This design was run with modified .lib files in place of the original ASAP7 PDK's. Gate delays, capacitances and power were changed (see the excerpt below), so these are not the results of the original ASAP7. The PDK's .lef, .gds and wire RC files are unchanged.

**src/rtl/star_box_responder_pkg.sv**
```systemverilog
// Shared sizes, state/mode encodings and small helpers for the star box responder.
// Image is IMG_W x IMG_H pixels stored row-major in the image RAM.
package star_box_responder_pkg;

    localparam int XSZ     = 3;
    localparam int YSZ     = 3;
    localparam int ADDR_SZ = 6;
    localparam int COL_SZ  = 3;
    localparam int IMG_W   = 6;
    localparam int IMG_H   = 6;

    localparam logic [COL_SZ-1:0] BOX_COL = 3'b100;

    typedef enum logic [1:0] {
        ST_IDLE = 2'b00,
        ST_LOAD = 2'b01,
        ST_SCAN = 2'b10,
        ST_DONE = 2'b11
    } state_t;

    typedef enum logic {
        MODE_DRAW  = 1'b0,
        MODE_CLEAN = 1'b1
    } mode_t;

    function automatic logic [XSZ-1:0] clip_x(input logic [XSZ-1:0] v);
        logic [XSZ-1:0] lim;
        lim = XSZ'(IMG_W - 1);
        return (v > lim) ? lim : v;
    endfunction

    function automatic logic [YSZ-1:0] clip_y(input logic [YSZ-1:0] v);
        logic [YSZ-1:0] lim;
        lim = YSZ'(IMG_H - 1);
        return (v > lim) ? lim : v;
    endfunction

    // Row-major address, wrapped to the RAM address width.
    function automatic logic [ADDR_SZ-1:0] pix_addr(input logic [YSZ-1:0] y,
                                                    input logic [XSZ-1:0] x);
        return ADDR_SZ'(y) * ADDR_SZ'(IMG_W) + ADDR_SZ'(x);
    endfunction

endpackage

```
**src/rtl/star_box_responder_if.sv**
```systemverilog
// Request/response bundle between the scan FSM (master) and the box responder (slave),
// plus the VGA and image-RAM write buses the responder drives.
interface star_box_responder_if;
    import star_box_responder_pkg::*;

    logic               goDraw;
    logic               goClean;
    logic [YSZ-1:0]     top;
    logic [YSZ-1:0]     bottom;
    logic [XSZ-1:0]     left;
    logic [XSZ-1:0]     right;
    logic [7:0]         vgaX;
    logic [6:0]         vgaY;
    logic [COL_SZ-1:0]  vgaColour;
    logic               plot;
    logic [ADDR_SZ-1:0] memAddr;
    logic [COL_SZ-1:0]  memData;
    logic               memWren;
    logic               doneDraw;
    logic               doneClean;

    modport master (
        output goDraw, goClean, top, bottom, left, right,
        input  vgaX, vgaY, vgaColour, plot, memAddr, memData, memWren, doneDraw, doneClean
    );

    modport slave (
        input  goDraw, goClean, top, bottom, left, right,
        output vgaX, vgaY, vgaColour, plot, memAddr, memData, memWren, doneDraw, doneClean
    );

endinterface

```
**src/rtl/star_box_responder_raster.sv**
```systemverilog
// Raster x/y walker over an inclusive box: load to a corner, step x fastest,
// wrap x back to left at the right edge and flag the final pixel.
module box_raster_counter
    import star_box_responder_pkg::*;
(
    input  logic           clk,
    input  logic           resetn,
    input  logic           load_i,
    input  logic           step_i,
    input  logic [XSZ-1:0] load_x_i,
    input  logic [YSZ-1:0] load_y_i,
    input  logic [XSZ-1:0] left_i,
    input  logic [XSZ-1:0] right_i,
    input  logic [YSZ-1:0] bottom_i,
    output logic [XSZ-1:0] x_o,
    output logic [YSZ-1:0] y_o,
    output logic           last_o
);

    logic [XSZ-1:0] x_q, x_d;
    logic [YSZ-1:0] y_q, y_d;

    // Next position: load wins over step, otherwise hold.
    always_comb begin
        x_d = x_q;
        y_d = y_q;
        if (load_i) begin
            x_d = load_x_i;
            y_d = load_y_i;
        end else if (step_i) begin
            if (x_q == right_i) begin
                x_d = left_i;
                y_d = y_q + YSZ'(1);
            end else begin
                x_d = x_q + XSZ'(1);
                y_d = y_q;
            end
        end else begin
            x_d = x_q;
            y_d = y_q;
        end
    end

    // Position registers.
    always_ff @(posedge clk) begin
        if (!resetn) begin
            x_q <= '0;
            y_q <= '0;
        end else begin
            x_q <= x_d;
            y_q <= y_d;
        end
    end

    assign x_o    = x_q;
    assign y_o    = y_q;
    assign last_o = (x_q == right_i) && (y_q == bottom_i);

endmodule

```
**src/rtl/star_box_responder.sv**
```systemverilog
// Services goDraw (box outline to VGA) and goClean (zero the box in image RAM),
// answering each with a one-cycle done pulse.
module star_box_responder
    import star_box_responder_pkg::*;
(
    input  logic                 clk,
    input  logic                 resetn,
    star_box_responder_if.slave  bus
);

    state_t         state_q, state_d;
    mode_t          mode_q, mode_d;
    logic           go_draw_q, go_clean_q;
    logic [YSZ-1:0] top_q, bottom_q;
    logic [XSZ-1:0] left_q, right_q;

    logic [YSZ-1:0] top_clip, bottom_clip;
    logic [XSZ-1:0] left_clip, right_clip;
    logic [XSZ-1:0] x;
    logic [YSZ-1:0] y;
    logic           last_pix;
    logic           draw_rise, clean_rise;
    logic           on_edge;

    logic [7:0]         vga_x;
    logic [6:0]         vga_y;
    logic [COL_SZ-1:0]  vga_col;
    logic               plot;
    logic [ADDR_SZ-1:0] mem_addr;
    logic               mem_wren;
    logic               done_draw;
    logic               done_clean;

    assign top_clip    = clip_y(bus.top);
    assign bottom_clip = clip_y(bus.bottom);
    assign left_clip   = clip_x(bus.left);
    assign right_clip  = clip_x(bus.right);

    assign draw_rise  = bus.goDraw  & ~go_draw_q;
    assign clean_rise = bus.goClean & ~go_clean_q;

    box_raster_counter u_raster (
        .clk      (clk),
        .resetn   (resetn),
        .load_i   (state_q == ST_LOAD),
        .step_i   (state_q == ST_SCAN),
        .load_x_i (left_clip),
        .load_y_i (top_clip),
        .left_i   (left_q),
        .right_i  (right_q),
        .bottom_i (bottom_q),
        .x_o      (x),
        .y_o      (y),
        .last_o   (last_pix)
    );

    // State, mode, request history and the box copy used for the whole scan.
    always_ff @(posedge clk) begin
        if (!resetn) begin
            state_q    <= ST_IDLE;
            mode_q     <= MODE_DRAW;
            go_draw_q  <= 1'b0;
            go_clean_q <= 1'b0;
            top_q      <= '0;
            bottom_q   <= '0;
            left_q     <= '0;
            right_q    <= '0;
        end else begin
            state_q    <= state_d;
            mode_q     <= mode_d;
            go_draw_q  <= bus.goDraw;
            go_clean_q <= bus.goClean;
            if (state_q == ST_LOAD) begin
                top_q    <= top_clip;
                bottom_q <= bottom_clip;
                left_q   <= left_clip;
                right_q  <= right_clip;
            end
        end
    end

    // Next state; only fresh request edges start work, draw has priority.
    always_comb begin
        state_d = state_q;
        mode_d  = mode_q;
        case (state_q)
            ST_IDLE: begin
                if (draw_rise) begin
                    state_d = ST_LOAD;
                    mode_d  = MODE_DRAW;
                end else if (clean_rise) begin
                    state_d = ST_LOAD;
                    mode_d  = MODE_CLEAN;
                end else begin
                    state_d = ST_IDLE;
                end
            end
            ST_LOAD: begin
                if ((top_clip > bottom_clip) || (left_clip > right_clip)) begin
                    state_d = ST_DONE;
                end else begin
                    state_d = ST_SCAN;
                end
            end
            ST_SCAN: begin
                if (last_pix) begin
                    state_d = ST_DONE;
                end else begin
                    state_d = ST_SCAN;
                end
            end
            ST_DONE: state_d = ST_IDLE;
            default: state_d = ST_IDLE;
        endcase
    end

    assign on_edge = (x == left_q) || (x == right_q) || (y == top_q) || (y == bottom_q);

    // Outputs decode directly from state, mode and position so they line up with the pixel.
    always_comb begin
        vga_x      = 8'd0;
        vga_y      = 7'd0;
        vga_col    = '0;
        plot       = 1'b0;
        mem_addr   = '0;
        mem_wren   = 1'b0;
        done_draw  = 1'b0;
        done_clean = 1'b0;
        case (state_q)
            ST_SCAN: begin
                if (mode_q == MODE_DRAW) begin
                    vga_x   = 8'(x);
                    vga_y   = 7'(y);
                    plot    = on_edge;
                    vga_col = on_edge ? BOX_COL : '0;
                end else begin
                    mem_wren = 1'b1;
                    mem_addr = pix_addr(y, x);
                end
            end
            ST_DONE: begin
                done_draw  = (mode_q == MODE_DRAW);
                done_clean = (mode_q == MODE_CLEAN);
            end
            default: begin
                plot = 1'b0;
            end
        endcase
    end

    assign bus.vgaX      = vga_x;
    assign bus.vgaY      = vga_y;
    assign bus.vgaColour = vga_col;
    assign bus.plot      = plot;
    assign bus.memAddr   = mem_addr;
    assign bus.memData   = '0;
    assign bus.memWren   = mem_wren;
    assign bus.doneDraw  = done_draw;
    assign bus.doneClean = done_clean;

endmodule

```
**src/flat_wrapper.sv**
```systemverilog
// flat-port wrapper written by rule: the top's interface ports become plain ports
module star_box_responder_flat import star_box_responder_pkg::*;
  (clk, resetn, bus_goDraw, bus_goClean, bus_top, bus_bottom, bus_left, bus_right, bus_vgaX, bus_vgaY, bus_vgaColour, bus_plot, bus_memAddr, bus_memData, bus_memWren, bus_doneDraw, bus_doneClean);
  star_box_responder_if bus_i ();
  input  logic clk;
  input  logic resetn;
  input wire logic [$bits(bus_i.goDraw)-1:0] bus_goDraw;
  input wire logic [$bits(bus_i.goClean)-1:0] bus_goClean;
  input wire logic [$bits(bus_i.top)-1:0] bus_top;
  input wire logic [$bits(bus_i.bottom)-1:0] bus_bottom;
  input wire logic [$bits(bus_i.left)-1:0] bus_left;
  input wire logic [$bits(bus_i.right)-1:0] bus_right;
  output wire logic [$bits(bus_i.vgaX)-1:0] bus_vgaX;
  output wire logic [$bits(bus_i.vgaY)-1:0] bus_vgaY;
  output wire logic [$bits(bus_i.vgaColour)-1:0] bus_vgaColour;
  output wire logic [$bits(bus_i.plot)-1:0] bus_plot;
  output wire logic [$bits(bus_i.memAddr)-1:0] bus_memAddr;
  output wire logic [$bits(bus_i.memData)-1:0] bus_memData;
  output wire logic [$bits(bus_i.memWren)-1:0] bus_memWren;
  output wire logic [$bits(bus_i.doneDraw)-1:0] bus_doneDraw;
  output wire logic [$bits(bus_i.doneClean)-1:0] bus_doneClean;
  assign bus_i.goDraw = bus_goDraw;
  assign bus_i.goClean = bus_goClean;
  assign bus_i.top = bus_top;
  assign bus_i.bottom = bus_bottom;
  assign bus_i.left = bus_left;
  assign bus_i.right = bus_right;
  assign bus_vgaX = bus_i.vgaX;
  assign bus_vgaY = bus_i.vgaY;
  assign bus_vgaColour = bus_i.vgaColour;
  assign bus_plot = bus_i.plot;
  assign bus_memAddr = bus_i.memAddr;
  assign bus_memData = bus_i.memData;
  assign bus_memWren = bus_i.memWren;
  assign bus_doneDraw = bus_i.doneDraw;
  assign bus_doneClean = bus_i.doneClean;
  star_box_responder u_core (.clk(clk), .resetn(resetn), .bus(bus_i));
endmodule
```
**config.mk**
```make
export PLATFORM = asap7
export DESIGN_NAME = star_box_responder_flat
export DESIGN_NICKNAME = d
export VERILOG_FILES = /design/src/rtl/star_box_responder_pkg.sv /design/src/rtl/star_box_responder_if.sv /design/src/rtl/star_box_responder_raster.sv /design/src/rtl/star_box_responder.sv /design/src/flat_wrapper.sv
export SDC_FILE = /design/constraint.sdc
export NUM_CORES = 1
export LEC_CHECK = 0
export BC_NLDM_LIB_FILES = /design/modified/asap7sc7p5t_AO_RVT_FF_nldm_211120.lib /design/modified/asap7sc7p5t_INVBUF_RVT_FF_nldm_220122.lib /design/modified/asap7sc7p5t_OA_RVT_FF_nldm_211120.lib /design/modified/asap7sc7p5t_SIMPLE_RVT_FF_nldm_211120.lib /design/modified/asap7sc7p5t_SEQ_RVT_FF_nldm_220123.lib
export BUFFER_PORTS_ARGS = -buffer_cell BUFx4_ASAP7_75t_R
export CAP_MARGIN = 20
export CORE_MARGIN = 2.5
export CORE_UTILIZATION = 30
export CORNER = BC
export CTS_CLUSTER_SIZE = 14
export DETAILED_ROUTE_END_ITERATION = 10
export PLACE_DENSITY_LB_ADDON = 0.3
export SLEW_MARGIN = 10
export SYNTH_ARGS = -nofsm -noshare
export SYNTH_HDL_FRONTEND = slang
export SYNTH_SLANG_ARGS = --single-unit
```
**constraint.sdc**
```tcl
# times in ps, capacitances in fF
create_clock -name clk -period 230 [get_ports clk]
set_clock_uncertainty 15 [all_clocks]
set_input_delay 46 -clock clk [delete_from_list [all_inputs] [get_ports clk]]
set_output_delay 46 -clock clk [all_outputs]
set_load 5 [all_outputs]
```
**asap7_excerpts/config.mk**
```make
# From asap7/config.mk (excerpt)
# The design's config.mk overrides what is set with ?=.
export DONT_USE_CELLS          = *x1p*_ASAP7* *xp*_ASAP7*
export DONT_USE_CELLS          += SDF* ICG*
export MIN_ROUTING_LAYER       ?= M2
export MIN_CLK_ROUTING_LAYER   ?= M4
export MAX_ROUTING_LAYER       ?= M7
```
**asap7_excerpts/tech.lef**
```lef
# From asap7/lef/asap7_tech_1x_201209.lef (excerpt)
LAYER M1
  TYPE ROUTING ;
  DIRECTION VERTICAL ;
  PITCH 0.036 ;
  WIDTH 0.018 ;
END M1
LAYER M2
  TYPE ROUTING ;
  DIRECTION HORIZONTAL ;
  WIDTH 0.018 ;
  PITCH 0.045 0.036 ;
END M2
LAYER M3
  TYPE ROUTING ;
  DIRECTION VERTICAL ;
  PITCH 0.036 ;
  WIDTH 0.018 ;
END M3
LAYER M4
  TYPE ROUTING ;
  DIRECTION HORIZONTAL ;
  PITCH 0.048 ;
  WIDTH 0.024 ;
END M4
LAYER M5
  TYPE ROUTING ;
  DIRECTION VERTICAL ;
  PITCH 0.048 ;
  WIDTH 0.024 ;
END M5
LAYER M6
  TYPE ROUTING ;
  DIRECTION HORIZONTAL ;
  PITCH 0.064 ;
  WIDTH 0.032 ;
END M6
LAYER M7
  TYPE ROUTING ;
  DIRECTION VERTICAL ;
  PITCH 0.064 ;
  WIDTH 0.032 ;
  TYPE ROUTING ;
  DIRECTION VERTICAL ;
END M7
# From asap7/lef/asap7sc7p5t_28_R_1x_220121a.lef (excerpt)
SITE asap7sc7p5t
  CLASS CORE ;
  SIZE 0.054 BY 0.270 ;
END asap7sc7p5t
```
**asap7_excerpts/setRC.tcl**
```tcl
# From asap7/setRC.tcl (excerpt)
# kohm/um and fF/um, for estimates until the routed wires are extracted.
set_layer_rc -layer M2 -resistance 4.62311E-02 -capacitance 1.84542E-01
set_layer_rc -layer M3 -resistance 3.63251E-02 -capacitance 1.53955E-01
set_layer_rc -layer M4 -resistance 2.03083E-02 -capacitance 1.89434E-01
set_layer_rc -layer M5 -resistance 1.93005E-02 -capacitance 1.71593E-01
set_layer_rc -layer M6 -resistance 1.18619E-02 -capacitance 1.76146E-01
set_layer_rc -layer M7 -resistance 1.25311E-02 -capacitance 1.47030E-01
set_wire_rc -signal -resistance 3.23151E-02 -capacitance 1.73323E-01
set_wire_rc -clock -resistance 5.13971E-02 -capacitance 1.44549E-01
```
**asap7_excerpts/modified/cells.lib**
```liberty
/* modified .lib (not the original values) */
/* Excerpt of the modified library that the flow read. It holds, for a selection of cell families,
   the type with the most total area after synthesis of the first run. It also covers part of the
   worst setup path after layout of the first run. Delay tables are given for some arcs of that
   path, cut to the rows and columns near its slews and loads. Of an arc's conditions, only those
   that set its delay on the path are kept. Further tables are examples, with their first few index
   points only. All files have the units and conditions of the first. Other cells, attributes and
   tables are omitted. */
/* /design/modified/asap7sc7p5t_AO_RVT_FF_nldm_211120.lib (modified) */
library (asap7sc7p5t_AO_RVT_FF_nldm_211120) {
  delay_model : table_lookup;
  capacitive_load_unit (1,ff);
  leakage_power_unit : "1pW";
  time_unit : "1ps";
  voltage_unit : "1V";
  nom_voltage : 0.77;
  lu_table_template (delay_template_7x7_x1) {
    variable_1 : input_net_transition;
    variable_2 : total_output_net_capacitance;
  }
  cell (AO21x1_ASAP7_75t_R) {
    area : 0.08748;
    leakage_power () {
      value : 106.62;
    }
    pin (Y) {
      direction : output;
      function : "(A1 * A2) + (B)";
      max_capacitance : 46.08;
      timing () {
        related_pin : "A2";
        timing_sense : positive_unate;
        timing_type : combinational;
        cell_rise (delay_template_7x7_x1) {
          index_1 ("5, 10, 20");
          index_2 ("0.72, 1.44, 2.88");
          values ( \
            "10.408, 12.3152, 15.7314", \
            "11.5693, 13.4739, 16.8935", \
            "13.3924, 15.3435, 18.7873" \
          );
        }
      }
    }
    pin (A1) {
      direction : input;
      capacitance : 0.508407;
    }
    pin (A2) {
      direction : input;
      capacitance : 0.520022;
    }
    pin (B) {
      direction : input;
      capacitance : 0.52026;
    }
  }
}
/* /design/modified/asap7sc7p5t_INVBUF_RVT_FF_nldm_220122.lib (modified) */
library (asap7sc7p5t_INVBUF_RVT_FF_nldm_211120) {
  lu_table_template (delay_template_7x7_x1) {
    variable_1 : input_net_transition;
    variable_2 : total_output_net_capacitance;
  }
  power_lut_template (power_template_7x7_x1) {
    variable_1 : input_transition_time;
    variable_2 : total_output_net_capacitance;
  }
  cell (BUFx2_ASAP7_75t_R) {
    area : 0.0729;
    leakage_power () {
      value : 100.895;
    }
    pin (Y) {
      direction : output;
      function : "A";
      max_capacitance : 92.16;
      internal_power () {
        related_pin : "A";
        rise_power (power_template_7x7_x1) {
          index_1 ("5, 10");
          index_2 ("1.44, 2.88");
          values ( \
            "0.207282, 0.216742", \
            "0.201078, 0.209315" \
          );
        }
      }
    }
    pin (A) {
      direction : input;
      capacitance : 0.496256;
    }
  }
  cell (BUFx4_ASAP7_75t_R) {
    area : 0.10206;
    pin (Y) {
      direction : output;
      function : "A";
      max_capacitance : 184.32;
      timing () {
        related_pin : "A";
        timing_sense : positive_unate;
        timing_type : combinational;
        cell_fall (delay_template_7x7_x1) {
          index_1 ("5, 10");
          index_2 ("2.88, 5.76");
          values ( \
            "12.8842, 14.6284", \
            "13.908, 15.6842" \
          );
        }
      }
    }
    pin (A) {
      direction : input;
      capacitance : 0.500491;
    }
  }
  cell (INVx1_ASAP7_75t_R) {
    area : 0.04374;
    leakage_power () {
      value : 60.6661;
    }
    pin (Y) {
      direction : output;
      function : "!A";
      max_capacitance : 46.08;
      timing () {
        related_pin : "A";
        timing_sense : negative_unate;
        timing_type : combinational;
        cell_rise (delay_template_7x7_x1) {
          index_1 ("40, 80");
          index_2 ("0.72, 1.44, 2.88, 5.76");
          values ( \
            "7.99199, 10.6165, 14.7941, 21.1199", \
            "10.7419, 14.3452, 19.9141, 28.4303" \
          );
        }
      }
    }
    pin (A) {
      direction : input;
      capacitance : 0.608507;
    }
  }
}
/* /design/modified/asap7sc7p5t_OA_RVT_FF_nldm_211120.lib (modified) */
library (asap7sc7p5t_OA_RVT_FF_nldm_211120) {
  lu_table_template (delay_template_7x7_x1) {
    variable_1 : input_net_transition;
    variable_2 : total_output_net_capacitance;
  }
  cell (OA21x2_ASAP7_75t_R) {
    area : 0.10206;
    leakage_power () {
      value : 166.934;
    }
    pin (Y) {
      direction : output;
      function : "(A1 * B) + (A2 * B)";
      max_capacitance : 92.16;
      timing () {
        related_pin : "A1";
        timing_sense : positive_unate;
        timing_type : combinational;
        cell_rise (delay_template_7x7_x1) {
          index_1 ("5, 10");
          index_2 ("1.44, 2.88");
          values ( \
            "11.0461, 12.8333", \
            "12.0782, 13.8659" \
          );
        }
      }
    }
    pin (A1) {
      direction : input;
      capacitance : 0.457584;
    }
    pin (A2) {
      direction : input;
      capacitance : 0.479883;
    }
    pin (B) {
      direction : input;
      capacitance : 0.470878;
    }
  }
}
/* /design/modified/asap7sc7p5t_SIMPLE_RVT_FF_nldm_211120.lib (modified) */
library (asap7sc7p5t_SIMPLE_RVT_FF_nldm_250407) {
  lu_table_template (delay_template_7x7) {
    variable_1 : input_net_transition;
    variable_2 : total_output_net_capacitance;
  }
  power_lut_template (power_template_7x7) {
    variable_1 : input_transition_time;
    variable_2 : total_output_net_capacitance;
  }
  cell (AND2x2_ASAP7_75t_R) {
    area : 0.08748;
    pin (Y) {
      direction : output;
      function : "(A * B)";
      max_capacitance : 92.16;
      timing () {
        related_pin : "B";
        timing_sense : positive_unate;
        timing_type : combinational;
        cell_fall (delay_template_7x7) {
          index_1 ("5, 10");
          index_2 ("1.44, 2.88, 5.76");
          values ( \
            "9.88987, 11.4825, 14.195", \
            "11.0558, 12.6486, 15.3635" \
          );
        }
      }
    }
    pin (A) {
      direction : input;
      capacitance : 0.531595;
    }
    pin (B) {
      direction : input;
      capacitance : 0.54239;
    }
  }
  cell (AND3x1_ASAP7_75t_R) {
    area : 0.08748;
    cell_leakage_power : 120.582;
    leakage_power () {
      value : 120.582;
    }
    pin (Y) {
      direction : output;
      function : "(A * B * C)";
      max_capacitance : 46.08;
    }
    pin (A) {
      direction : input;
      capacitance : 0.614123;
    }
    pin (B) {
      direction : input;
      capacitance : 0.5757;
    }
    pin (C) {
      direction : input;
      capacitance : 0.606692;
    }
  }
  cell (MAJx2_ASAP7_75t_R) {
    area : 0.13122;
    cell_leakage_power : 177.393;
    leakage_power () {
      value : 177.393;
    }
    pin (Y) {
      direction : output;
      function : "(A * B) + (A * C) + (B * C)";
      max_capacitance : 92.16;
      timing () {
        related_pin : "B";
        timing_sense : positive_unate;
        timing_type : combinational;
        when : "(!A * C)";
        cell_rise (delay_template_7x7) {
          index_1 ("10, 20");
          index_2 ("1.44, 2.88");
          values ( \
            "18.5835, 21.0144", \
            "21.2481, 23.6622" \
          );
        }
      }
    }
    pin (A) {
      direction : input;
      capacitance : 0.66669;
    }
    pin (B) {
      direction : input;
      capacitance : 1.26321;
    }
    pin (C) {
      direction : input;
      capacitance : 1.08783;
    }
  }
  cell (NAND2x1_ASAP7_75t_R) {
    area : 0.08748;
    cell_leakage_power : 86.1669;
    leakage_power () {
      value : 86.1669;
    }
    pin (Y) {
      direction : output;
      function : "(!A) + (!B)";
      max_capacitance : 46.08;
      timing () {
        related_pin : "A";
        timing_sense : negative_unate;
        timing_type : combinational;
        cell_rise (delay_template_7x7) {
          index_1 ("5, 10, 20");
          index_2 ("0.72, 1.44");
          values ( \
            "5.42846, 6.83004", \
            "6.57579, 7.98574", \
            "8.60601, 10.2836" \
          );
        }
      }
    }
    pin (A) {
      direction : input;
      capacitance : 0.873974;
    }
    pin (B) {
      direction : input;
      capacitance : 0.875246;
    }
  }
  cell (NOR2x1_ASAP7_75t_R) {
    area : 0.08748;
    cell_leakage_power : 58.2586;
    leakage_power () {
      value : 58.2586;
    }
    pin (Y) {
      direction : output;
      function : "(!A * !B)";
      max_capacitance : 46.08;
      timing () {
        related_pin : "A";
        timing_sense : negative_unate;
        timing_type : combinational;
        cell_rise (delay_template_7x7) {
          index_1 ("5, 10");
          index_2 ("0.72, 1.44");
          values ( \
            "4.11866, 5.26536", \
            "4.85846, 6.04176" \
          );
        }
      }
    }
    pin (A) {
      direction : input;
      capacitance : 1.15481;
    }
    pin (B) {
      direction : input;
      capacitance : 1.17044;
    }
  }
  cell (OR3x1_ASAP7_75t_R) {
    area : 0.08748;
    cell_leakage_power : 122.315;
    leakage_power () {
      value : 122.315;
    }
    pin (Y) {
      direction : output;
      function : "(A) + (B) + (C)";
      max_capacitance : 46.08;
      timing () {
        related_pin : "A";
        timing_sense : positive_unate;
        timing_type : combinational;
        cell_rise (delay_template_7x7) {
          index_1 ("5, 10, 20");
          index_2 ("0.72, 1.44, 2.88");
          values ( \
            "8.38785, 10.1355, 13.4113", \
            "9.56945, 11.3193, 14.6014", \
            "11.1834, 12.9585, 16.2855" \
          );
        }
      }
    }
    pin (A) {
      direction : input;
      capacitance : 0.457587;
    }
    pin (B) {
      direction : input;
      capacitance : 0.429231;
    }
    pin (C) {
      direction : input;
      capacitance : 0.452388;
    }
  }
  cell (TIELOx1_ASAP7_75t_R) {
    area : 0.04374;
    cell_leakage_power : 2.96496;
    leakage_power () {
      value : 2.96496;
    }
    pin (L) {
      direction : output;
      function : "0";
    }
  }
  cell (XNOR2x2_ASAP7_75t_R) {
    area : 0.16038;
    cell_leakage_power : 284.032;
    leakage_power () {
      value : 284.032;
    }
    pin (Y) {
      direction : output;
      function : "(A * B) + (!A * !B)";
      max_capacitance : 92.16;
      timing () {
        related_pin : "B";
        timing_sense : negative_unate;
        timing_type : combinational;
        when : "!A";
        cell_fall (delay_template_7x7) {
          index_1 ("5, 10");
          index_2 ("1.44, 2.88");
          values ( \
            "20.1392, 22.2669", \
            "21.1233, 23.2468" \
          );
        }
      }
      internal_power () {
        related_pin : "B";
        rise_power (power_template_7x7) {
          index_1 ("5, 10");
          index_2 ("1.44, 2.88");
          values ( \
            "1.47345, 1.4967", \
            "1.45937, 1.48123" \
          );
        }
      }
    }
    pin (A) {
      direction : input;
      capacitance : 1.09306;
    }
    pin (B) {
      direction : input;
      capacitance : 1.02448;
    }
  }
}
/* /design/modified/asap7sc7p5t_SEQ_RVT_FF_nldm_220123.lib (modified) */
library (asap7sc7p5t_SEQ_RVT_FF_nldm_220123) {
  lu_table_template (delay_template_7x7) {
    variable_1 : input_net_transition;
    variable_2 : total_output_net_capacitance;
  }
  power_lut_template (passive_power_template_7x1) {
    variable_1 : input_transition_time;
  }
  cell (DFFHQNx1_ASAP7_75t_R) {
    area : 0.2916;
    leakage_power () {
      value : 280.298;
    }
    pin (QN) {
      direction : output;
      function : "IQN";
      max_capacitance : 46.08;
      timing () {
        related_pin : "CLK";
        timing_sense : non_unate;
        timing_type : rising_edge;
        cell_fall (delay_template_7x7) {
          index_1 ("10, 20");
          index_2 ("5.76, 11.52");
          values ( \
            "38.9655, 50.0377", \
            "41.0001, 52.095" \
          );
        }
      }
    }
    pin (CLK) {
      direction : input;
      capacitance : 0.401948;
      internal_power () {
        when : "(!D * !QN)";
        fall_power (passive_power_template_7x1) {
          index_1 ("5, 10");
          values ( \
            "0.693441, 0.687844" \
          );
        }
      }
    }
    pin (D) {
      direction : input;
      capacitance : 0.478439;
    }
    ff (IQN,IQNN) {
      clocked_on : "CLK";
      next_state : "!D";
    }
  }
}
```
The following results are with the modified .lib, not the original.
## Yosys cells after proc, flatten, opt, wreduce, memory -nomap -nowiden

Index checks and enable logic that the tools add are counted.

- Multiply operators: 1
- $add $sub $neg: 3
- Equality and inequality tests: 7
- Muxes and demuxes: 32
- Magnitude comparators: 6
- Bitwise logic cells: 5
- Reductions and logical operators: 11

Operators with widths:

| cell | count |
|---|---|
| 3-bit two-way mux | 16 |
| 3-bit == test | 4 |
| 3-bit greater-than comparator (second input constant) | 4 |
| 6-bit two-way mux | 2 |
| 1-bit two-way mux | 11 |
| 2-bit one-hot mux with 4 select lines | 1 |
| 7-bit two-way mux | 1 |
| 3-bit by 1-bit adder with 3-bit output (second input constant) | 2 |
| 6-bit by 3-bit adder with 6-bit output | 1 |
| 3-bit greater-than comparator | 2 |
| 2-bit nonzero test | 3 |
| 3-bit by 2-bit multiplier with 5-bit output (second input constant) | 1 |
| 2-bit == test (second input constant) | 2 |
| 1-bit logical OR | 4 |
| 2-bit AND reduction | 2 |
| 1-bit inverter | 3 |
| 1-bit AND | 2 |
| 2-bit by 1-bit == test with 1-bit output (second input constant) | 1 |
| 2-bit zero test | 1 |
| 2-bit two-way mux | 1 |
| 1-bit logical AND | 1 |

- Flip-flop bits (word level): 23
- Input bits: 16

## Logic depth before layout (Yosys ltp)

Gate-level depths: netlist of the first run.

- Depth in word-level cells: 7
- Gate-level depth with buffers: 7
- Mapped depth without buffers: 5

## Modules after synthesis

Synthesis of the first run repeated with hierarchy kept, for this count alone.

- Cell total of the unflattened synthesis: 246
- Area, all modules: 27.994 um2

By module, submodules not included:

| module | seq. area each (um2) | cells an instance | area an instance (um2) | instances |
|---|---|---|---|---|
| star_box_responder | 4.957 | 178 | 19.625 | 1 |
| box_raster_counter | 1.750 | 68 | 8.369 | 1 |

## Worst setup path after synthesis of the first run

Ideal clock, no wire load.

- Path kind: register to output
- From: reg u_core.u_raster.y_q[0] (netlist: u_core.u_raster.y_o[0])
- To: out bus_vgaColour[2]
- Stages on the path, launching flop included: 7
- Data required time: 169.0 ps
- Path buffers: 2
- Arrival time: 124.7 ps
- Slack: 44.3 ps
- Cell sequence: DFFHQNx1 > BUFx2 > XNOR2x2 > AND3x1 > OR4x1 > AND3x1 > BUFx2

- Cells in the longest elaborated chain, start to end: 6
- Elaborated cells between the ends (all ways): 7
- Those cells by class: eq/ne (2); mux (3); reduce/logical (2)

RTL lines:

| element | line | source |
|---|---|---|
| from (decl) | star_box_responder_raster.sv:21 | `logic [YSZ-1:0] y_q, y_d;` |
| from (signal assigned) | star_box_responder_raster.sv:51 | `y_q <= y_d;` |
| 3-bit == test | star_box_responder.sv:117 | `assign on_edge = (x == left_q) \|\| (x == right_q) \|\| (y == top_q) \|\| (y == bottom_q);` |
| 1-bit logical OR | star_box_responder.sv:117 |  |
| 1-bit logical OR * | star_box_responder.sv:117 |  |
| 3-bit two-way mux * | star_box_responder.sv:135 | `vga_col = on_edge ? BOX_COL : '0;` |
| 3-bit two-way mux * | star_box_responder.sv:131 | `if (mode_q == MODE_DRAW) begin` |
| 3-bit two-way mux * | star_box_responder.sv:129 | `case (state_q)` |
| to (decl) | flat_wrapper.sv:15 | `output wire logic [$bits(bus_i.vgaColour)-1:0] bus_vgaColour;` |

Every way passes the cells marked *; elsewhere a longest branch is shown, timed or not.

## Worst setup path after layout of the first run

- From: reg u_core.u_raster.y_q[1] (netlist: u_core.u_raster.y_o[1])
- To: out bus_memAddr[3]

- Cells in the longest elaborated chain, start to end: 4

RTL lines:

| element | line | source |
|---|---|---|
| 3-bit by 2-bit multiplier with 5-bit output | star_box_responder_pkg.sv:41 | `return ADDR_SZ'(y) * ADDR_SZ'(IMG_W) + ADDR_SZ'(x);` |
| 6-bit by 3-bit adder with 6-bit output | star_box_responder_pkg.sv:41 |  |
| 6-bit two-way mux | star_box_responder.sv:131 |  |
| 6-bit two-way mux | star_box_responder.sv:129 |  |
| to (decl) | flat_wrapper.sv:17 | `output wire logic [$bits(bus_i.memAddr)-1:0] bus_memAddr;` |

No other way between the ends.

## Use of the excerpt's cells after synthesis of the first run

Cells by type:

| library cell | count | total area (um2) |
|---|---|---|
| DFFHQNx1 | 23 | 6.707 |
| BUFx2 | 34 | 2.479 |
| XNOR2x2 | 13 | 2.085 |
| OA21x2 | 14 | 1.429 |
| AND3x1 | 16 | 1.400 |
| AO21x1 | 15 | 1.312 |
| NOR2x1 | 14 | 1.225 |
| NAND2x1 | 11 | 0.962 |
| AND2x2 | 10 | 0.875 |
| INVx1 | 19 | 0.831 |
| OR3x1 | 9 | 0.787 |
| MAJx2 | 1 | 0.131 |
| TIELOx1 | 1 | 0.044 |
| types not in the excerpt (20) | 38 | 4.870 |
| all cells | 218 | 25.136 |

## Cell delays on the worst setup path of the routed design of the first run

Extracted parasitics: loads include the wires, and delays are computed at the effective capacitance, not at the whole load.

- Path kind: register to output
- Clock arrival at the launching flip-flop: 22.4 ps

Arcs:

| library cell | arc | edges | wire delay to the input (ps) | input slew (ps) | output load (fF) | cell delay (ps) |
|---|---|---|---|---|---|---|
| DFFHQNx1 | CLK -> QN | rise -> fall | 0.0 | 17.4 | 9.87 | 47.8 |
| INVx1 | A -> Y | fall -> rise | 1.1 | 46.0 | 1.95 | 12.7 |
| MAJx2 | B -> Y | rise -> rise | 0.1 | 15.9 | 0.58 | 18.7 |
| AO21x1 | A2 -> Y | rise -> rise | 0.0 | 6.2 | 1.16 | 11.8 |
| XNOR2x2 | B -> Y | rise -> fall | 0.1 | 8.8 | 0.57 | 19.6 |
| AND2x2 | B -> Y | fall -> fall | 0.0 | 5.3 | 0.51 | 8.9 |
| BUFx4 | A -> Y | fall -> fall | 0.0 | 3.6 | 5.26 | 13.7 |

- Arrival time: 157.7 ps
- Data required time: 169.0 ps
- Slack: 11.3 ps

The following results are with the modified .lib, not the original.
==> impl_results.html, run 1 <==
<table>
<tr><th>Metric</th><th>Value</th></tr>
<tr><th colspan="2">Outcome</th></tr>
<tr><td>Result of the run</td><td>finished, final reports clean</td></tr>
<tr><th colspan="2">STA</th></tr>
<tr><td>Final Hold Viols</td><td>0</td></tr>
<tr><td>Finish-stage setup viols</td><td>0</td></tr>
<tr><td>Worst Max-Slew Pin Slew</td><td>roughly 74 ps</td></tr>
<tr><td>Setup total negative slack</td><td>0 ps</td></tr>
<tr><td>Worst setup margin</td><td>between 10 and 15 ps</td></tr>
<tr><td>Unrepaired setup endpoints after global routing</td><td>false</td></tr>
<tr><td>Final min period</td><td>between 200 and 250 ps</td></tr>
<tr><td>Fraction of the cycle the final worst path needs</td><td>a little over nine tenths</td></tr>
<tr><td>Headroom to the max-slew limit</td><td>between 70% and 80%</td></tr>
<tr><td>Slew Limit Fails</td><td>0</td></tr>
<tr><td>Upper clock frequency limit</td><td>about 4600 MHz</td></tr>
<tr><th colspan="2">Clock tree</th></tr>
<tr><td>Gates resized, CTS repair</td><td>0</td></tr>
<tr><td>CTS Root Buffer Type</td><td>BUFx2</td></tr>
<tr><td>Cts hold-fix bufs</td><td>0</td></tr>
<tr><td>Worst skew pair latency</td><td>roughly 23 ps</td></tr>
<tr><td>Number of sinks on the clock net</td><td>23</td></tr>
<tr><td>Buffers inserted during post-CTS setup optimization</td><td>0</td></tr>
<tr><td>TritonCTS clock tree</td><td>built</td></tr>
<tr><td>Deepest clock path buffer count</td><td>2</td></tr>
<tr><td>Total clock buffers created by CTS</td><td>3</td></tr>
<tr><td>H-tree levels</td><td>1</td></tr>
<tr><td>Clk pin slew, worst setup/hold paths</td><td>17 ps</td></tr>
<tr><th colspan="2">Place</th></tr>
<tr><td>Post-placement cell count</td><td>just under 300</td></tr>
<tr><td>Dpl ws</td><td>around 38 ps</td></tr>
<tr><td>Total of buffers placed on input and output ports</td><td>32</td></tr>
<tr><td>Detailed-placement wirelength estimate</td><td>between 400 and 500 um</td></tr>
<tr><td>Final weighted congestion in routability-driven placement</td><td>between 0.5 and 0.6</td></tr>
<tr><th colspan="2">Synth</th></tr>
<tr><td>Post-synthesis area per instance</td><td>0.115 um^2</td></tr>
<tr><td>Number of library cell types mapped by synthesis</td><td>33</td></tr>
<tr><td>Ys async rst share</td><td>0%</td></tr>
<tr><td>Instance count of the mapped netlist</td><td>roughly 220</td></tr>
<tr><td>Biggest area contributors in the synthesized netlist</td><td>DFFHQNx1, BUFx2, XNOR2x2</td></tr>
<tr><td>Total of warnings raised by yosys</td><td>1</td></tr>
<tr><td>Synthesized cell area</td><td>approximately 25 um^2</td></tr>
<tr><td>Number of register bits inferred by synthesis</td><td>23</td></tr>
<tr><td>Area share of the largest cell type after synthesis</td><td>26.7%</td></tr>
<tr><td>Sequential share of the synthesized area</td><td>between 20% and 30%</td></tr>
<tr><td>Dominant register cell in the synthesized netlist</td><td>DFFHQNx1</td></tr>
<tr><td>Most area-hungry cell type in the Yosys netlist</td><td>DFFHQNx1</td></tr>
<tr><th colspan="2">Floorplan</th></tr>
<tr><td>Cell Rows</td><td>33</td></tr>
<tr><td>Die area</td><td>200 um^2</td></tr>
<tr><td>Width of the die</td><td>between 10 and 15 um</td></tr>
<tr><td>Initial Utilization</td><td>a little under a third</td></tr>
<tr><td>Area of the core</td><td>80.8 um^2</td></tr>
<tr><td>Vert. Die Dim</td><td>between 10 and 15 um</td></tr>
<tr><td>I/O pins</td><td>47</td></tr>
<tr><th colspan="2">Min path</th></tr>
<tr><td>Hold Crit Start</td><td>u_core.right_q[2]$_SDFFE_PN0P_</td></tr>
<tr><td>Cells on Worst Hold Path</td><td>1</td></tr>
<tr><td>Worst min-delay path class</td><td>flop to flop</td></tr>
<tr><th colspan="2">Setup path</th></tr>
<tr><td>Worst-path cell chain</td><td>INVx1, MAJx2, AO21x1, XNOR2x2, AND2x2, BUFx4</td></tr>
<tr><td>Slowest cell on crit path</td><td>DFFHQNx1</td></tr>
<tr><td>Critical path endpoint category</td><td>output port</td></tr>
<tr><td>Startpoint Class</td><td>flop</td></tr>
<tr><td>Critical Path AT</td><td>158 ps</td></tr>
<tr><td>Worst reg2reg startpoint</td><td>u_core.u_raster.x_o[0]$_SDFFE_PN0P_</td></tr>
<tr><td>Crit-path max FO</td><td>11</td></tr>
<tr><td>Crit Path Category</td><td>flop to output port</td></tr>
<tr><td>Critical Path RT</td><td>roughly 170 ps</td></tr>
<tr><td>Path depth of the worst reg2reg path</td><td>5</td></tr>
<tr><td>Stage delay of the slowest cell on the critical path</td><td>around 48 ps</td></tr>
<tr><td>Critical Path Source</td><td>u_core.u_raster.y_o[1]$_SDFFE_PN0P_</td></tr>
<tr><th colspan="2">Power and ir drop</th></tr>
<tr><td>Static leakage</td><td>about 28 nW</td></tr>
<tr><td>Total power after layout</td><td>between 0.0006 and 0.0007 W</td></tr>
<tr><td>Power per Cell Area</td><td>21,500 nW/um^2</td></tr>
<tr><td>Maximum vdd drop</td><td>about 0.0034 V</td></tr>
<tr><th colspan="2">Global routing</th></tr>
<tr><td>Number of global-route vias before repair</td><td>~1,600</td></tr>
<tr><td>Wire length of the first global-routing pass</td><td>about 860 um</td></tr>
<tr><td>Maximum number of pins on one net before global-route repair</td><td>22</td></tr>
<tr><td>Total congestion overflow after global routing</td><td>0</td></tr>
<tr><td>Overall global routing resource usage</td><td>under 10%</td></tr>
<tr><th colspan="2">Finish</th></tr>
<tr><td>Number of diodes added for antenna fixing</td><td>0</td></tr>
<tr><td>Post-route insts no fill</td><td>around 300</td></tr>
<tr><td>Filler Cells Inserted</td><td>roughly 420</td></tr>
<tr><td>Post-synthesis to final-layout area growth</td><td>14.0%</td></tr>
<tr><td>Utilization after layout</td><td>35.4%</td></tr>
<tr><td>Share of final-layout standard cells stronger than drive strength 1</td><td>40.3%</td></tr>
<tr><td>Final net count</td><td>250</td></tr>
<tr><th colspan="2">Detailed routing</th></tr>
<tr><td>Post-DRT Antenna Nets</td><td>0</td></tr>
<tr><td>Initial DRC count</td><td>58</td></tr>
<tr><td>Remaining DRCs</td><td>0</td></tr>
<tr><td>WL per Instance</td><td>around 1.9 um</td></tr>
<tr><td>Vias per inst</td><td>5.93</td></tr>
<tr><td>Total iterations of the first detailed-routing run</td><td>2</td></tr>
<tr><td>Drt total wl</td><td>562 um</td></tr>
<tr><td>Total via count after detailed routing</td><td>1,772</td></tr>
<tr><th colspan="2">Run</th></tr>
<tr><td>MaxCap Viol Count</td><td>0</td></tr>
</table>
[synth_stat cells, types with 3 or more instances]
| library cell | number |
|---|---|
| AND3x1 | 16 |
| AO21x1 | 15 |
| XNOR2x2 | 13 |
| DFFHQNx1 | 23 |
| OR3x1 | 9 |
| INVx1 | 19 |
| NOR2x1 | 14 |
| BUFx2 | 34 |
| NAND2x1 | 11 |
| OA211x2 | 12 |
| OA21x2 | 14 |
| OAI21x1 | 3 |
| AND2x2 | 10 |
[layer usage]
metal	GRT usage (%)	vias to the layer above	routed length, um
M7	0	-	0
M6	0	0	0
M5	0.956	0	21
M4	1.86	18	69
M3	4.98	96	202
M2	8.56	930	268
M1	-	728	-
[power by group]
part	leakage [nW]	switching [W]	internal [W]	total, W
registers	6.94	0.0000400	0.000184	0.000224
logic	20.8	0.000133	0.000199	0.000332
clock network	0.202	0.0000389	0.0000216	0.0000604
[cells in the final DEF (no fill, tap or decap), drive strengths merged, types with 10 or more instances in the layout]
cell type	n
BUF	38
DFFHQN	23
INV	19
AND3	16
AO21	15
NOR2	14
OA21	14
TIELO	14
XNOR2	13
OA211	12
NAND2	11
AND2	10
OR3	10
[layout make-up]
cell class              count  area [um^2]  share of cell area, %
multi-input cells         139         14.8                   51.8
flip-flops and latches     23         6.71                   23.4
repair buffers             34         3.44                   12.0
well taps                  66         1.92                   6.72
inverters                  19        0.831                   2.90
tie cells                  14        0.612                   2.14
clock buffers               4        0.292                   1.02
[cell families after synthesis]
group                      synth area share [%]
xor gates and xnor gates                   10.3
AOI/OAI and AO/OA                          24.3
and+or+nand+nor                            24.0
adders and majority gates                 0.522
DFF                                        26.7
other                                     0.174
buffers and inverters                      14.1
[critical path: cells and delay by family (launching register included)]
family	cells	cell delay (ps)
AND/OR/NAND/NOR	1	9
adder cells (fa/ha/maj)	1	19
XOR/XNOR	1	20
buffers and inverters	2	26
AO/OA/AOI/OAI	1	12
flip-flops	1	48
[sequential cells by signal, indices dropped and copies added (netlist names)]
register             cells
u_core.right_q           3
u_core.top_q             3
u_core.u_raster.x_o      3
u_core.go_clean_q        1
u_core.mode_q            1
u_core.go_draw_q         1
u_core.bottom_q          3
u_core.state_q           2
u_core.left_q            3
u_core.u_raster.y_o      3
[per-stage QoR]
stage | cell area (um^2) | hold WS, ps
after floorplan | 25.7 | 14.7
after detailed placement | 28.4 | 16.2
final | 28.6 | 15.9
after CTS | 28.6 | 16.4
after global routing | 28.6 | 17.4
after global placement | 28.4 | 16.0
[worst paths after layout]
kind         slack, ps                             endpoint
max                 11                       bus_memAddr[3]
min                 16       u_core.right_q[2]$_SDFFE_PN0P_
max reg2reg         66  u_core.u_raster.y_o[1]$_SDFFE_PN0P_
min reg2reg         16       u_core.right_q[2]$_SDFFE_PN0P_
Note: power is estimated with default switching activity, not from simulation.
==> inputs of run 2 (changes only) <==
Settings changed: CELL_PAD_IN_SITES_DETAIL_PLACEMENT set to 0, CELL_PAD_IN_SITES_GLOBAL_PLACEMENT set to 2, PLACE_DENSITY_LB_ADDON 0.3 to 0.1.
The following results are with the modified .lib, not the original.
==> run 2 against run 1 <==
  * Global-route usage up 0.33 points
  * Hold slack better by 1.9 ps
  * Sequential cell count unchanged
  * Routed wire length up 8.4%
  * Critical path depth down 1
  * Sequential share of layout area down 0.21 points
  * Total power up 1.3%
  * Design area up 0.92%
  * Sequential power down 3%
  * Count of clock-buffer cells in the layout unchanged
  * Register-to-register slack better by 14 ps
  * First-iteration DRC count down 21%
  * Critical endpoint is now bus_plot
  * Highest routed layer unchanged
==> impl_results.html, run 2 (synthesized netlist as in run 1, its figures left out) <==
<table>
<tr><th>Metric</th><th>Value</th></tr>
<tr><th colspan="2">Outcome</th></tr>
<tr><td>Result of the run</td><td>finished, final reports clean</td></tr>
<tr><th colspan="2">Power and ir drop</th></tr>
<tr><td>Maximum vdd drop</td><td>0.00364 V</td></tr>
<tr><td>Power per Cell Area</td><td>approximately 22,000 nW/um^2</td></tr>
<tr><td>Static leakage</td><td>~28 nW</td></tr>
<tr><th colspan="2">Clock tree</th></tr>
<tr><td>H-tree levels</td><td>1</td></tr>
<tr><td>TritonCTS clock tree</td><td>built</td></tr>
<tr><td>Worst skew pair latency</td><td>~23 ps</td></tr>
<tr><td>Buffers inserted during post-CTS setup optimization</td><td>0</td></tr>
<tr><td>Gates resized, CTS repair</td><td>0</td></tr>
<tr><td>Deepest clock path buffer count</td><td>2</td></tr>
<tr><td>Cts hold-fix bufs</td><td>0</td></tr>
<tr><td>CTS Root Buffer Type</td><td>BUFx2</td></tr>
<tr><td>Total clock buffers created by CTS</td><td>3</td></tr>
<tr><td>Clk pin slew, worst setup/hold paths</td><td>17 ps</td></tr>
<tr><td>Number of sinks on the clock net</td><td>23</td></tr>
<tr><th colspan="2">Finish</th></tr>
<tr><td>Combined flip-flop and latch cell area</td><td>about 6.7 um^2</td></tr>
<tr><td>Final net count</td><td>about 250</td></tr>
<tr><td>Utilization after layout</td><td>between 30% and 40%</td></tr>
<tr><td>Multi-input gate area</td><td>around 15 um^2</td></tr>
<tr><td>Post-synthesis to final-layout area growth</td><td>15.0%</td></tr>
<tr><td>Number of diodes added for antenna fixing</td><td>0</td></tr>
<tr><td>Top library cells by usage in the layout, fill and taps aside</td><td>BUFx4, DFFHQNx1, INVx1</td></tr>
<tr><td>Filler Cells Inserted</td><td>about 410</td></tr>
<tr><td>Share of final-layout standard cells stronger than drive strength 1</td><td>between 40% and 50%</td></tr>
<tr><td>Commonest non-fill, non-tap cell in the layout</td><td>BUFx4</td></tr>
<tr><th colspan="2">Floorplan</th></tr>
<tr><td>Vert. Die Dim</td><td>around 14 um</td></tr>
<tr><td>Die area</td><td>roughly 200 um^2</td></tr>
<tr><td>Cell Rows</td><td>33</td></tr>
<tr><td>I/O pins</td><td>between 40 and 50</td></tr>
<tr><td>Area of the core</td><td>about 80 um^2</td></tr>
<tr><td>Width of the die</td><td>between 10 and 15 um</td></tr>
<tr><td>Initial Utilization</td><td>about 31%</td></tr>
<tr><th colspan="2">Detailed routing</th></tr>
<tr><td>Post-DRT Antenna Nets</td><td>0</td></tr>
<tr><td>Remaining DRCs</td><td>0</td></tr>
<tr><td>Total via count after detailed routing</td><td>between 1,500 and 2,000</td></tr>
<tr><td>Vias per inst</td><td>between 5 and 6</td></tr>
<tr><td>Total iterations of the first detailed-routing run</td><td>4</td></tr>
<tr><td>WL per Instance</td><td>roughly 2 um</td></tr>
<tr><td>Drt total wl</td><td>609 um</td></tr>
<tr><td>Initial DRC count</td><td>46</td></tr>
<tr><th colspan="2">Global routing</th></tr>
<tr><td>Layer carrying the most global-route usage</td><td>M2</td></tr>
<tr><td>M4 Use GR</td><td>2.00%</td></tr>
<tr><td>Fraction of M2 tracks used by global routing</td><td>9.16%</td></tr>
<tr><td>Overall global routing resource usage</td><td>~3.6%</td></tr>
<tr><td>Wire length of the first global-routing pass</td><td>slightly above 900 um</td></tr>
<tr><td>Number of global-route vias before repair</td><td>1,625</td></tr>
<tr><td>Maximum number of pins on one net before global-route repair</td><td>22</td></tr>
<tr><td>Global routing M3 resource utilization</td><td>~5.7%</td></tr>
<tr><td>Total congestion overflow after global routing</td><td>0</td></tr>
<tr><th colspan="2">Place</th></tr>
<tr><td>Detailed-placement wirelength estimate</td><td>around 490 um</td></tr>
<tr><td>Total of buffers placed on input and output ports</td><td>32</td></tr>
<tr><td>Final weighted congestion in routability-driven placement</td><td>0.537</td></tr>
<tr><td>Dpl ws</td><td>approximately 44 ps</td></tr>
<tr><th colspan="2">STA</th></tr>
<tr><td>Final Hold Viols</td><td>0</td></tr>
<tr><td>Final min period</td><td>213 ps</td></tr>
<tr><td>Upper clock frequency limit</td><td>between 4000 and 5000 MHz</td></tr>
<tr><td>Worst Max-Slew Pin Slew</td><td>approximately 75 ps</td></tr>
<tr><td>Finish-stage setup viols</td><td>0</td></tr>
<tr><td>Fraction of the cycle the final worst path needs</td><td>92.5%</td></tr>
<tr><td>Setup total negative slack</td><td>0 ps</td></tr>
<tr><td>Unrepaired setup endpoints after global routing</td><td>false</td></tr>
<tr><td>Worst setup margin</td><td>17.1 ps</td></tr>
<tr><td>Slew Limit Fails</td><td>0</td></tr>
<tr><td>Headroom to the max-slew limit</td><td>~76%</td></tr>
<tr><th colspan="2">Setup path</th></tr>
<tr><td>Path depth of the worst reg2reg path</td><td>5</td></tr>
<tr><td>Worst reg2reg startpoint</td><td>u_core.u_raster.x_o[1]$_SDFFE_PN0P_</td></tr>
<tr><td>Worst-path cell chain</td><td>XNOR2x2, AND3x1, OR4x1, AND3x1, BUFx4</td></tr>
<tr><td>Critical path endpoint category</td><td>output port</td></tr>
<tr><td>Most common cell on crit path</td><td>AND3x1</td></tr>
<tr><td>R2R setup slack</td><td>79 ps</td></tr>
<tr><td>Slowest cell on crit path</td><td>DFFHQNx1</td></tr>
<tr><td>Startpoint Class</td><td>flop</td></tr>
<tr><td>Critical Path AT</td><td>152 ps</td></tr>
<tr><td>Buf+Inv Stages, Crit Path</td><td>1</td></tr>
<tr><td>Family with the most delay on the worst path</td><td>flip-flops</td></tr>
<tr><td>Crit-path max FO</td><td>11</td></tr>
<tr><td>Crit Path Category</td><td>flop to output port</td></tr>
<tr><td>Critical Path RT</td><td>169 ps</td></tr>
<tr><td>Stage delay of the slowest cell on the critical path</td><td>between 40 and 50 ps</td></tr>
<tr><td>FF-to-FF End</td><td>u_core.u_raster.y_o[1]$_SDFFE_PN0P_</td></tr>
<tr><th colspan="2">Min path</th></tr>
<tr><td>Hold Crit Start</td><td>u_core.right_q[2]$_SDFFE_PN0P_</td></tr>
<tr><td>Hold Path Sink</td><td>u_core.right_q[2]$_SDFFE_PN0P_</td></tr>
<tr><td>Cells on Worst Hold Path</td><td>1</td></tr>
<tr><td>Worst min-delay path class</td><td>flop to flop</td></tr>
<tr><th colspan="2">Run</th></tr>
<tr><td>MaxCap Viol Count</td><td>0</td></tr>
</table>
run 2: changes by cell type in the layout (fill, tap and decap cells not counted):
cell,before,now
BUFx3,2,5
run 2: area by class of cell:
class,count,share of cell area (%)
tie cells,14,2.12
inverters,19,2.87
clock buffers,4,1.01
repair buffers,37,12.8
multi-input cells,139,51.3
flip-flops and latches,23,23.2
well taps,66,6.66
run 2: worst max path at each step:
stage	slack (ps)	from	to	depth (start not counted)
5_1_grt	12	u_core.u_raster.y_o[0]$_SDFFE_PN0P_	bus_plot	5
4_1_cts	17	u_core.u_raster.y_o[0]$_SDFFE_PN0P_	bus_vgaColour[2]	5
3_3_place_gp	45	u_core.u_raster.y_o[0]$_SDFFE_PN0P_	bus_plot	5
2_1_floorplan	44	u_core.u_raster.y_o[0]$_SDFFE_PN0P_	bus_vgaColour[2]	6
6_report	17	u_core.u_raster.y_o[0]$_SDFFE_PN0P_	bus_plot	5
3_5_place_dp	44	u_core.u_raster.y_o[0]$_SDFFE_PN0P_	bus_vgaColour[2]	5
run 2: worst register-to-register path, stage delays in order, from the launching register on:
cell	delay, ps
DFFHQNx1	37
XOR2x2	22
OR5x1	36
OR3x1	20
AND3x1	8
OA21x2	11
run 2: routing by layer:
layer / up-vias / routed length [um]
M7: - / 0
M6: 0 / 0
M5: 0 / 19
M4: 11 / 66
M3: 79 / 232
M2: 927 / 291
M1: 734 / -
run 2: through the flow:
stage | instance area [um^2] | cells | hold WS (ps) | power [W]
final | 28.9 | 302 | 17.8 | 0.000625
after CTS | 28.9 | 302 | 17.3 | 0.000629
after global placement | 28.6 | 298 | 17.0 | 0.000571
after floorplan | 25.7 | 231 | 14.7 | 0.000541
after global routing | 28.9 | 302 | 17.6 | 0.000649
after detailed placement | 28.6 | 298 | 17.0 | 0.000569
run 2: power by group:
part           switching (W)  internal (W)   total, W
logic               0.000143      0.000203   0.000346
clock network      0.0000404     0.0000216  0.0000620
registers          0.0000324      0.000184   0.000217
==> inputs of run 3 (changes only) <==
Settings changed: BUFFER_PORTS_ARGS -buffer_cell BUFx4_ASAP7_75t_R to unset, DONT_BUFFER_PORTS set to 1.
The following results are with the modified .lib, not the original.
==> run 3 against run 2 <==
  * First-iteration DRC count down 46%
  * Sequential share of layout area up 3.1 points
  * Sequential cell count unchanged
  * Design area down 12%
  * Routed wire length down 0.66%
  * Fmax down 2.9%
  * Combinational power down 9.0%
  * Non-clock buffer count down 34
  * Sequential power up 3%
  * Critical path depth down 1
==> impl_results.html, run 3 (synthesized netlist as in run 1, its figures left out) <==
<table>
<tr><th>Metric</th><th>Value</th></tr>
<tr><th colspan="2">STA</th></tr>
<tr><td>Final min period</td><td>between 200 and 250 ps</td></tr>
<tr><td>Slew Limit Fails</td><td>0</td></tr>
<tr><td>Final Hold Viols</td><td>0</td></tr>
<tr><td>Upper clock frequency limit</td><td>roughly 4600 MHz</td></tr>
<tr><td>Fraction of the cycle the final worst path needs</td><td>approximately 95%</td></tr>
<tr><td>Worst Max-Slew Pin Slew</td><td>between 70 and 80 ps</td></tr>
<tr><td>Setup total negative slack</td><td>0 ps</td></tr>
<tr><td>Finish-stage setup viols</td><td>0</td></tr>
<tr><td>Final-layout worst hold slack</td><td>approximately 6.5 ps</td></tr>
<tr><td>Headroom to the max-slew limit</td><td>between 70% and 80%</td></tr>
<tr><td>Unrepaired setup endpoints after global routing</td><td>false</td></tr>
<tr><th colspan="2">Setup path</th></tr>
<tr><td>Worst reg2reg startpoint</td><td>u_core.u_raster.x_o[0]$_SDFFE_PN0P_</td></tr>
<tr><td>Path length in cells of the critical path</td><td>4</td></tr>
<tr><td>R2R setup slack</td><td>66 ps</td></tr>
<tr><td>Path depth of the worst reg2reg path</td><td>5</td></tr>
<tr><td>FF-to-FF End</td><td>u_core.u_raster.y_o[1]$_SDFFE_PN0P_</td></tr>
<tr><td>Startpoint Class</td><td>flop</td></tr>
<tr><td>Critical path endpoint category</td><td>output port</td></tr>
<tr><td>Timing endpoint of the critical path</td><td>bus_plot</td></tr>
<tr><td>Stage delay of the slowest cell on the critical path</td><td>between 40 and 50 ps</td></tr>
<tr><td>Family with the most delay on the worst path</td><td>simple AND/OR/NAND/NOR gates</td></tr>
<tr><td>Critical Path AT</td><td>approximately 160 ps</td></tr>
<tr><td>Buf+Inv Stages, Crit Path</td><td>0</td></tr>
<tr><td>Crit Path Category</td><td>flop to output port</td></tr>
<tr><td>Slowest cell on crit path</td><td>DFFHQNx1</td></tr>
<tr><td>Crit-path max FO</td><td>10</td></tr>
<tr><td>Critical Path Source</td><td>u_core.u_raster.x_o[0]$_SDFFE_PN0P_</td></tr>
<tr><td>Worst-path cell chain</td><td>XOR2x1, NOR3x1, OR4x1, AND3x1</td></tr>
<tr><td>Critical Path RT</td><td>~170 ps</td></tr>
<tr><th colspan="2">Detailed routing</th></tr>
<tr><td>M3 wire length</td><td>~210 um</td></tr>
<tr><td>Length of routed wiring on M2</td><td>approximately 270 um</td></tr>
<tr><td>Total via count after detailed routing</td><td>between 1,500 and 2,000</td></tr>
<tr><td>Initial DRC count</td><td>25</td></tr>
<tr><td>Total iterations of the first detailed-routing run</td><td>2</td></tr>
<tr><td>Detailed-routed wire length on M4</td><td>92 um</td></tr>
<tr><td>Vias per inst</td><td>around 6.4</td></tr>
<tr><td>Post-DRT Antenna Nets</td><td>0</td></tr>
<tr><td>Drt total wl</td><td>around 610 um</td></tr>
<tr><td>Remaining DRCs</td><td>0</td></tr>
<tr><td>WL per Instance</td><td>2.26 um</td></tr>
<tr><th colspan="2">Run</th></tr>
<tr><td>MaxCap Viol Count</td><td>0</td></tr>
<tr><th colspan="2">Floorplan</th></tr>
<tr><td>Width of the die</td><td>between 10 and 15 um</td></tr>
<tr><td>Vert. Die Dim</td><td>14.2 um</td></tr>
<tr><td>Initial Utilization</td><td>31.1%</td></tr>
<tr><td>Area of the core</td><td>slightly above 80 um^2</td></tr>
<tr><td>I/O pins</td><td>between 40 and 50</td></tr>
<tr><td>Die area</td><td>~200 um^2</td></tr>
<tr><td>Cell Rows</td><td>33</td></tr>
<tr><th colspan="2">Power and ir drop</th></tr>
<tr><td>Maximum vdd drop</td><td>0.00318 V</td></tr>
<tr><td>Static leakage</td><td>between 20 and 25 nW</td></tr>
<tr><td>Power per Cell Area</td><td>between 20,000 and 25,000 nW/um^2</td></tr>
<tr><th colspan="2">Place</th></tr>
<tr><td>Final weighted congestion in routability-driven placement</td><td>between 0.5 and 0.6</td></tr>
<tr><td>Total of buffers placed on input and output ports</td><td>0</td></tr>
<tr><td>Post-placement cell count</td><td>264</td></tr>
<tr><td>Detailed-placement wirelength estimate</td><td>between 400 and 500 um</td></tr>
<tr><th colspan="2">Min path</th></tr>
<tr><td>Worst min-delay path class</td><td>input port to flop</td></tr>
<tr><th colspan="2">Global routing</th></tr>
<tr><td>Fraction of M2 tracks used by global routing</td><td>about 8.5%</td></tr>
<tr><td>Global routing M3 resource utilization</td><td>roughly 5.3%</td></tr>
<tr><td>Maximum number of pins on one net before global-route repair</td><td>22</td></tr>
<tr><td>Layer carrying the most global-route usage</td><td>M2</td></tr>
<tr><td>Number of global-route vias before repair</td><td>~1,600</td></tr>
<tr><td>Total congestion overflow after global routing</td><td>0</td></tr>
<tr><td>Overall global routing resource usage</td><td>approximately 3.5%</td></tr>
<tr><td>M4 Use GR</td><td>between 2 and 2.5%</td></tr>
<tr><td>Wire length of the first global-routing pass</td><td>roughly 900 um</td></tr>
<tr><th colspan="2">Clock tree</th></tr>
<tr><td>Gates resized, CTS repair</td><td>0</td></tr>
<tr><td>Cts hold-fix bufs</td><td>0</td></tr>
<tr><td>Worst skew pair latency</td><td>between 20 and 25 ps</td></tr>
<tr><td>CTS Root Buffer Type</td><td>BUFx2</td></tr>
<tr><td>H-tree levels</td><td>1</td></tr>
<tr><td>Total clock buffers created by CTS</td><td>3</td></tr>
<tr><td>Number of sinks on the clock net</td><td>23</td></tr>
<tr><td>Deepest clock path buffer count</td><td>2</td></tr>
<tr><td>Buffers inserted during post-CTS setup optimization</td><td>0</td></tr>
<tr><td>TritonCTS clock tree</td><td>built</td></tr>
<tr><td>Clk pin slew, worst setup/hold paths</td><td>roughly 18 ps</td></tr>
<tr><th colspan="2">Finish</th></tr>
<tr><td>Top library cells by usage in the layout, fill and taps aside</td><td>DFFHQNx1, INVx1, AND3x1</td></tr>
<tr><td>Post-route insts no fill</td><td>between 200 and 300</td></tr>
<tr><td>Number of diodes added for antenna fixing</td><td>0</td></tr>
<tr><td>Multi-input gate area</td><td>14.8 um^2</td></tr>
<tr><td>Post-synthesis to final-layout area growth</td><td>1.28%</td></tr>
<tr><td>Share of final-layout standard cells stronger than drive strength 1</td><td>31.2%</td></tr>
<tr><td>Final net count</td><td>around 220</td></tr>
<tr><td>Commonest non-fill, non-tap cell in the layout</td><td>DFFHQNx1</td></tr>
<tr><td>Filler Cells Inserted</td><td>400</td></tr>
<tr><td>Combined flip-flop and latch cell area</td><td>roughly 6.7 um^2</td></tr>
<tr><th colspan="2">Outcome</th></tr>
<tr><td>Result of the run</td><td>finished, final reports clean</td></tr>
</table>
[run 3: how the worst min path moves through the flow]
stage,startpoint,endpoint,slack [ps],cells past startpoint
final,bus_goDraw,u_core.go_draw_q$_SDFF_PN0_,7,1
after global routing,bus_goDraw,u_core.go_draw_q$_SDFF_PN0_,5,1
after CTS,bus_goClean,u_core.go_clean_q$_SDFF_PN0_,6,1
after detailed placement,u_core.right_q[2]$_SDFFE_PN0P_,u_core.right_q[2]$_SDFFE_PN0P_,16,1
after global placement,u_core.right_q[2]$_SDFFE_PN0P_,u_core.right_q[2]$_SDFFE_PN0P_,16,1
after floorplan,u_core.right_q[2]$_SDFFE_PN0P_,u_core.right_q[2]$_SDFFE_PN0P_,15,1
[run 3: metrics by stage]
stage	utilization, %	total power, W	cell area [um^2]	setup WS [ps]
final	31.5	0.000599	25.5	10.7
after floorplan	-	0.000541	25.7	44.3
after detailed placement	31.2	0.000544	25.2	38.4
after global placement	31.2	0.000544	25.2	40.2
after CTS	31.5	0.000601	25.5	11.3
after global routing	31.5	0.000620	25.5	4.14
[run 3: final cells by class]
| type | instances | area share [%] |
|---|---|---|
| well taps | 66 | 7.56 |
| multi-input cells | 139 | 58.3 |
| clock buffers | 3 | 0.859 |
| clock inverters | 1 | 0.229 |
| tie cells | 14 | 2.41 |
| flip-flops and latches | 23 | 26.3 |
| inverters | 19 | 3.26 |
| repair buffers | 3 | 1.03 |
[run 3: power by group]
group	switching [W]	internal, W	total (W)
registers	0.0000391	0.000184	0.000223
logic	0.000129	0.000186	0.000315
clock network	0.0000419	0.0000182	0.0000601
[run 3: worst reg2reg max path: stages (launching register included)]
cell and delay [ps]:
DFFHQNx1 48, XOR2x1 26, OR5x1 36, OR3x1 20, AND3x1 8, OA21x2 11
[run 3: metal layers]
metal | part of all wire, % | up-vias
M5 | 5.1 | 0
M1 | - | 666
M6 | 0 | 0
M2 | 44 | 909
M7 | 0 | -
M4 | 15 | 22
M3 | 35 | 129
